$ cat config.mk
export PLATFORM = asap7
export DESIGN_NAME = ship_registry
export DESIGN_NICKNAME = d
export VERILOG_FILES = /design/src/rtl/ship_registry.sv
export SDC_FILE = /design/constraint.sdc
export NUM_CORES = 1
export LEC_CHECK = 0
export ABC_AREA = 1
export BUFFER_PORTS_ARGS = -buffer_cell BUFx2_ASAP7_75t_R
export CAP_MARGIN = 20
export CORE_MARGIN = 3
export CORE_UTILIZATION = 50
export CORNER = BC
export DETAILED_ROUTE_END_ITERATION = 16
export PLACE_DENSITY = 0.71
export SKIP_CTS_REPAIR_TIMING = 1
export SLEW_MARGIN = 10
export SYNTH_ARGS = -nofsm -noshare
export SYNTH_HDL_FRONTEND = slang
export SYNTH_SLANG_ARGS = --single-unit
$ cat constraint.sdc
# times in ps, capacitances in fF
create_clock -name clk -period 270 [get_ports clk]
set_input_delay 27 -clock clk [delete_from_list [all_inputs] [get_ports clk]]
set_output_delay 27 -clock clk [all_outputs]
set_load 2 [all_outputs]
$ cat src/rtl/ship_registry.sv
// ship_registry: per-player battleship ship table.
// Holds up to MAX_SHIPS ships of up to MAX_LEN segments (cell index + live bit),
// resolves one shot per cycle against the live segments of the active ships and
// reports hit / newly-sunk / lowest hit ship one cycle after acceptance.
module ship_registry #(
    parameter int MAX_SHIPS = 5,
    parameter int MAX_LEN   = 5,
    parameter int CELL_W    = 5,
    parameter int SHIP_W    = 3
) (
    input  logic                 clk,
    input  logic                 rst,
    input  logic                 clear,
    input  logic [SHIP_W-1:0]    num_ships,
    input  logic                 load_valid,
    input  logic [SHIP_W-1:0]    load_ship,
    input  logic [2:0]           load_seg,
    input  logic [CELL_W-1:0]    load_cell,
    input  logic                 start,
    input  logic                 shot_valid,
    input  logic [CELL_W-1:0]    shot_cell,
    output logic                 shot_ready,
    output logic                 resp_valid,
    output logic                 resp_hit,
    output logic                 resp_sunk,
    output logic [SHIP_W-1:0]    resp_ship,
    output logic [MAX_SHIPS-1:0] sunk_mask,
    output logic                 all_sunk,
    output logic                 start_err
);

    localparam logic [SHIP_W-1:0] SHIP_LIM = SHIP_W'(MAX_SHIPS);
    localparam logic [2:0]        SEG_LIM  = 3'(MAX_LEN);

    typedef enum logic [1:0] {
        SETUP = 2'd0,
        PLAY  = 2'd1,
        OVER  = 2'd2
    } state_t;

    state_t state, state_nx;

    // Segment storage: cells carry no reset, only the live bits decide validity.
    logic [CELL_W-1:0]                  cells [MAX_SHIPS][MAX_LEN];
    logic [MAX_SHIPS-1:0][MAX_LEN-1:0] live;
    logic [MAX_SHIPS-1:0][MAX_LEN-1:0] live_nx;
    logic [SHIP_W-1:0]                  count;
    logic [SHIP_W-1:0]                  count_nx;
    logic [MAX_SHIPS-1:0]               sunk_nx;
    logic                               start_err_nx;

    // Stage-0 (shot resolution) signals
    logic [MAX_SHIPS-1:0][MAX_LEN-1:0] wr_sel_p0;
    logic [MAX_SHIPS-1:0][MAX_LEN-1:0] live_ld_p0;
    logic [MAX_SHIPS-1:0][MAX_LEN-1:0] match_p0;
    logic [MAX_SHIPS-1:0][MAX_LEN-1:0] live_shot_p0;
    logic [MAX_SHIPS-1:0]               active_p0;
    logic [MAX_SHIPS-1:0]               hit_ships_p0;
    logic [MAX_SHIPS-1:0]               hit_low_p0;
    logic [MAX_SHIPS-1:0]               newly_sunk_p0;
    logic                               load_ok_p0;
    logic                               fire_p0;
    logic                               remaining_p0;
    logic                               start_live_p0;
    logic                               start_ok_p0;
    logic                               start_go_p0;

    // Stage-1 (response) registers
    logic                               vld_p1;
    logic                               hit_p1;
    logic                               sunk_p1;
    logic [SHIP_W-1:0]                  ship_p1;

    function automatic logic [SHIP_W-1:0] lowest_ship(input logic [MAX_SHIPS-1:0] v);
        lowest_ship = '0;
        for (int i = MAX_SHIPS - 1; i >= 0; i--) begin
            if (v[i]) lowest_ship = SHIP_W'(i);
        end
    endfunction

    // ---- stage 0: load decode, shot match, start qualification ----
    // Resolve load, shot and start against the current table contents
    always_comb begin
        load_ok_p0    = (state == SETUP) && load_valid && !clear &&
                        (load_ship < SHIP_LIM) && (load_seg < SEG_LIM);
        fire_p0       = shot_valid && shot_ready && !clear;
        wr_sel_p0     = '0;
        match_p0      = '0;
        active_p0     = '0;
        hit_ships_p0  = '0;
        newly_sunk_p0 = '0;
        remaining_p0  = 1'b0;
        start_live_p0 = 1'b0;
        for (int i = 0; i < MAX_SHIPS; i++) begin
            active_p0[i] = (SHIP_W'(i) < count);
            for (int j = 0; j < MAX_LEN; j++) begin
                wr_sel_p0[i][j] = load_ok_p0 && (load_ship == SHIP_W'(i)) && (load_seg == 3'(j));
                match_p0[i][j]  = live[i][j] && active_p0[i] && (cells[i][j] == shot_cell);
            end
        end
        // A load committed alongside start counts toward the start check.
        live_ld_p0   = live | wr_sel_p0;
        live_shot_p0 = live & ~match_p0;
        for (int i = 0; i < MAX_SHIPS; i++) begin
            hit_ships_p0[i]  = |match_p0[i];
            newly_sunk_p0[i] = (|live[i]) && !(|live_shot_p0[i]);
            if (active_p0[i] && (|live_shot_p0[i])) remaining_p0 = 1'b1;
            if ((SHIP_W'(i) < num_ships) && (|live_ld_p0[i])) start_live_p0 = 1'b1;
        end
        hit_low_p0  = hit_ships_p0 & (~hit_ships_p0 + MAX_SHIPS'(1));
        start_ok_p0 = (num_ships != '0) && (num_ships <= SHIP_LIM) && start_live_p0;
        start_go_p0 = (state == SETUP) && start && !clear && start_ok_p0;
    end

    // Next-state logic: clear dominates, start enters play, last live segment ends the game
    always_comb begin
        state_nx = state;
        if (clear) begin
            state_nx = SETUP;
        end else begin
            case (state)
                SETUP:   if (start_go_p0) state_nx = PLAY;
                PLAY:    if (fire_p0 && !remaining_p0) state_nx = OVER;
                OVER:    state_nx = OVER;
                default: state_nx = SETUP;
            endcase
        end
    end

    // Moore outputs decoded from the state
    always_comb begin
        shot_ready = (state == PLAY);
        all_sunk   = (state == OVER);
    end

    // Next values for table, latched count, sunk bitmap and start error
    always_comb begin
        live_nx = live_ld_p0;
        if (fire_p0) live_nx = live_shot_p0;
        if (clear)   live_nx = '0;
        count_nx = count;
        if (start_go_p0) count_nx = num_ships;
        if (clear)       count_nx = '0;
        // Bitmap reflects the post-update table, so it moves together with resp_valid.
        for (int i = 0; i < MAX_SHIPS; i++) begin
            sunk_nx[i] = (state_nx != SETUP) && (SHIP_W'(i) < count_nx) && !(|live_nx[i]);
        end
        start_err_nx = (state == SETUP) && start && !clear && !start_ok_p0;
    end

    // State, live bits, count and bitmap registers
    always_ff @(posedge clk or negedge rst) begin
        if (!rst) begin
            state     <= SETUP;
            live      <= '0;
            count     <= '0;
            sunk_mask <= '0;
            start_err <= 1'b0;
        end else begin
            state     <= state_nx;
            live      <= live_nx;
            count     <= count_nx;
            sunk_mask <= sunk_nx;
            start_err <= start_err_nx;
        end
    end

    // Cell index storage, written only by accepted loads
    always_ff @(posedge clk) begin
        for (int i = 0; i < MAX_SHIPS; i++) begin
            for (int j = 0; j < MAX_LEN; j++) begin
                if (wr_sel_p0[i][j]) cells[i][j] <= load_cell;
            end
        end
    end

    // ---- stage 1: registered shot response ----
    // Capture the resolved shot result one cycle after acceptance
    always_ff @(posedge clk or negedge rst) begin
        if (!rst) begin
            vld_p1  <= 1'b0;
            hit_p1  <= 1'b0;
            sunk_p1 <= 1'b0;
            ship_p1 <= '0;
        end else begin
            vld_p1  <= fire_p0;
            hit_p1  <= fire_p0 && (|hit_ships_p0);
            sunk_p1 <= fire_p0 && (|(hit_low_p0 & newly_sunk_p0));
            ship_p1 <= fire_p0 ? lowest_ship(hit_ships_p0) : '0;
        end
    end

    assign resp_valid = vld_p1;
    assign resp_hit   = hit_p1;
    assign resp_sunk  = sunk_p1;
    assign resp_ship  = ship_p1;

endmodule

==> metrics.md <==
| Metric | Value |
|---|---|
| WL M3 | 1470 um |
| Area fraction of the dominant cell type after synthesis | 0.256 |
| Syn avg cell area | 0.133 um^2 |
| Critical Setup Path Class | reg2reg |
| Clock transition at the registers of the reported paths | 14 ps |
| Flip-flop cell with the highest count after synthesis | DFFHQNx1_ASAP7_75t_R |
| Setup total negative slack | -39.7 ps |
| Leakage power figure | 114 nW |
| Io pins | 39 |
| Inserted Diodes | 0 |
| Worst VDD drop | 5.86 mV |
| Final min period | 280 ps |
| Total global routing overflow | 0 |
| Final design instance area without fill | 166 um^2 |
| Synthesized area | 142 um^2 |
| Detailed-routed wire length on M4 | 277 um |
| Signed area change from the synthesized netlist to the final layout | 16.8% |
| Worst Skew | 4.57 ps |
| Power per unit of standard cell area | 14900 nW/um^2 |
| Data arrival time of the critical path | 330 ps |
| RSZ-0062 raised after global routing | yes |
| Utilization of the core after routing | 0.599 |
| Core Rows | 61 |
| Count of maximum capacitance violations | 0 |
| Port bufs | 38 |
| Die Outline Area | 523 um^2 |
| Initial detailed-routing violation count | 140 |
| Total track usage | 0.0707 |
| Hold Vio Cnt, Final | 1 |
| Fraction of final layout cells sized beyond drive strength 1 | 0.341 |
| Dpl cells | 1352 |
| Tightest Hold Check Type | in2async |
| Clk root buf | BUFx4_ASAP7_75t_R |
| Uppermost layer routed | M5 |
| Pin count of the biggest net entering global routing | 43 |
| Sink Count | 167 |
| Result of the run | finished with violations |
| Cell with the most instances after synthesis | NAND2x1_ASAP7_75t_R |
| Slew Viols, Final | 0 |
| Worst slew pin tran | 143 ps |
| Violated checks | hold timing, setup timing |
| Wire length of the first global-routing pass | 4760 um |
| Post-detailed-route wirelength per cell | 2.21 um |
| Required time of the worst setup path | 320 ps |
| Routed vias/inst | 7.04 |
| Clock buffers created by TritonCTS | 17 |
| Largest fanout on the critical path | 5 |
| CP Capture Type | register |
| M2 Routed Length | 1260 um |
| Detailed-placement wirelength estimate | 2320 um |
| Cell count after synthesis | 1071 |
| Hold WS | -0.627 ps |
| Die span in y | 22.9 um |
| Fill cell instance count of the final layout | 1467 |
| Flop and latch count out of synthesis | 167 |
| Final setup slack of the worst path | -10.3 ps |
| Net count reported at finish | 1285 |
| Synthesis Warnings | 1 |
| Number of routed nets with antenna violations | 0 |
| Non-filler instance count after layout | 1395 |
| Number of distinct library cells after synthesis | 37 |
| Setup Viol. Count Final | 5 |
| Largest area contributor in the synthesized netlist | DFFHQNx1_ASAP7_75t_R |
| Launching element type of the critical path | register |
| Synth top area cells | DFFHQNx1_ASAP7_75t_R 26%, DFFASRHQNx1_ASAP7_75t_R 11%, NAND2x1_ASAP7_75t_R 9.9%, XOR2x2_ASAP7_75t_R 6.9%, OA21x2_ASAP7_75t_R 6.4% |
| X dimension of the die | 22.9 um |
| Post-detailed-placement cell area | 159 um^2 |
| Commonest cells post-synth | 162 x NAND2x1_ASAP7_75t_R, 125 x DFFHQNx1_ASAP7_75t_R, 97 x INVx1_ASAP7_75t_R, 97 x NOR2x1_ASAP7_75t_R, 90 x OA21x2_ASAP7_75t_R |
| Peak Freq | 3570 MHz |
| Starting density of the core | 0.513 |
| Post-detailed-route DRC marker count | 0 |
| Total via count in the routed design | 9826 |
| Final GP Congestion | 0.583 |
| Total routed wirelength | 3090 um |
| Number of optimization iterations in the first detailed-route pass | 4 |
| Fraction of the yosys area taken by sequential cells | 0.368 |
| Fraction of synthesis flops using an asynchronous set or reset pin | 0.251 |
| Clock buffer depth | 2 |
| Clock insertion delay at the later pin of the skew report | 66 ps |
| Number of global-route vias before repair | 8825 |
| Area of the core | 277 um^2 |
| Worst-case headroom to the max-slew limit | 0.554 |
| CTS tree | done |
| Number of H-tree levels | 4 |
| Part of the cycle the worst path needs | 1.04 |
## state kept, by name, indices dropped and copies added (netlist names)
signal      count
cells         125
resp_sunk       1
resp_valid      1
sunk_mask       5
live           25
start_err       1
resp_hit        1
state           2
count           3
resp_ship       3
## path summary, 6_finish.rpt
kind / from / to / slack [ps] / depth (start not counted)
setup / recovery: state[1]$_DFF_PN0_ / sunk_mask[2]$_DFF_PN0_ / -10 / 15
hold / removal: rst / resp_ship[0]$_DFF_PN0_ / -0.6 / 2
setup reg to reg: state[1]$_DFF_PN0_ / sunk_mask[2]$_DFF_PN0_ / -10 / 15
hold reg to reg: cells[1][21]$_DFFE_PP_ / cells[1][21]$_DFFE_PP_ / 47 / 2
max in group asynchronous: rst / live[18]$_DFF_PN0_ / 237 / 2
min in group clk: num_ships[2] / count[2]$_DFF_PN0_ / 2 / 4
## layer usage
layer | track usage | vias to the layer above
M7 | 0 | -
M1 | - | 3831
M5 | 0.0169 | 0
M6 | 0 | 0
M2 | 0.173 | 5424
M4 | 0.0150 | 56
M3 | 0.138 | 515
## metrics by stage
stage	setup WS, ps	power [mW]	hold slack (ps)
floorplan	-13.3	1.46	10.1
global placement	-5.80	1.57	46.2
detailed placement	-7.68	1.57	46.3
CTS	-8.73	2.47	-18.2
global route	-20.1	2.53	1.09
finish	-10.3	2.47	-0.627
## logic make-up after synthesis
| family | after synthesis | share of synthesized area |
|---|---|---|
| AOI/OAI and AO/OA | 257 | 0.197 |
| xor gates and xnor gates | 86 | 0.0968 |
| buffers and inverters | 147 | 0.0570 |
| DFF | 167 | 0.368 |
| other | 1 | 0.000307 |
| and+or+nand+nor | 413 | 0.282 |
## cells in the final DEF, fill, tap and decap left out, types with 2 or more instances in the layout
master                   netlist  final
INVx3_ASAP7_75t_R              1      2
INVx6_ASAP7_75t_R              0      3
OA21x2_ASAP7_75t_R            90     90
INVx4_ASAP7_75t_R              2      3
TIEHIx1_ASAP7_75t_R            1     42
AO22x1_ASAP7_75t_R             4      4
XNOR2x2_ASAP7_75t_R           25     25
AND3x1_ASAP7_75t_R            55     54
BUFx3_ASAP7_75t_R              0    102
AO21x1_ASAP7_75t_R            56     56
OAI21x1_ASAP7_75t_R           48     48
BUFx10_ASAP7_75t_R             0     16
BUFx6f_ASAP7_75t_R             0     26
BUFx2_ASAP7_75t_R             44     47
NAND2x1_ASAP7_75t_R          162    162
DFFHQNx1_ASAP7_75t_R         125    125
OA22x2_ASAP7_75t_R             7      7
DFFASRHQNx1_ASAP7_75t_R       42     42
NAND3x1_ASAP7_75t_R           30     30
AOI21x1_ASAP7_75t_R           32     32
OR4x1_ASAP7_75t_R              7      7
INVx5_ASAP7_75t_R              1      4
NAND3x2_ASAP7_75t_R            2      2
OR5x1_ASAP7_75t_R              2      2
OR3x1_ASAP7_75t_R             10     10
AND4x1_ASAP7_75t_R             3      3
OAI22x1_ASAP7_75t_R            2      2
OR2x2_ASAP7_75t_R              8      8
XOR2x2_ASAP7_75t_R            61     61
AOI22x1_ASAP7_75t_R           16     16
NOR2x1_ASAP7_75t_R            97     97
NOR3x1_ASAP7_75t_R             9      9
INVx1_ASAP7_75t_R             97     97
NAND2x2_ASAP7_75t_R            7      7
AND2x2_ASAP7_75t_R            19     19
BUFx4f_ASAP7_75t_R             0      2
BUFx24_ASAP7_75t_R             0      2
## power breakdown
group	switching (mW)	internal (mW)	leakage [nW]
registers	0.0578	0.938	20.8
logic	0.274	0.282	88.3
clock network	0.401	0.521	5.31
## layout make-up
| type | instances | area [um^2] | area share |
|---|---|---|---|
| multi-input cells | 756 | 81.9 | 0.493 |
| clock buffers | 23 | 4.78 | 0.0288 |
| tie cells | 42 | 1.84 | 0.0110 |
| clock inverters | 9 | 1.14 | 0.00684 |
| inverters | 102 | 4.65 | 0.0280 |
| well taps | 122 | 3.56 | 0.0214 |
| flip-flops and latches | 167 | 52.4 | 0.315 |
| repair buffers | 174 | 16.1 | 0.0966 |
## worst max-delay path, stage by stage (launching register included)
cell                     delay, ps
DFFASRHQNx1_ASAP7_75t_R         45
NAND2x1_ASAP7_75t_R             12
NOR2x2_ASAP7_75t_R              18
BUFx6f_ASAP7_75t_R              17
NAND3x2_ASAP7_75t_R              9
INVx3_ASAP7_75t_R               10
NAND2x1_ASAP7_75t_R             10
NAND2x1_ASAP7_75t_R             14
NOR2x1_ASAP7_75t_R              15
NAND3x1_ASAP7_75t_R             12
OAI21x1_ASAP7_75t_R             11
AOI21x1_ASAP7_75t_R             25
AOI21x1_ASAP7_75t_R             14
NAND2x1_ASAP7_75t_R             22
OAI21x1_ASAP7_75t_R             16
NOR2x1_ASAP7_75t_R              10
(Power assumes the default switching activity.)
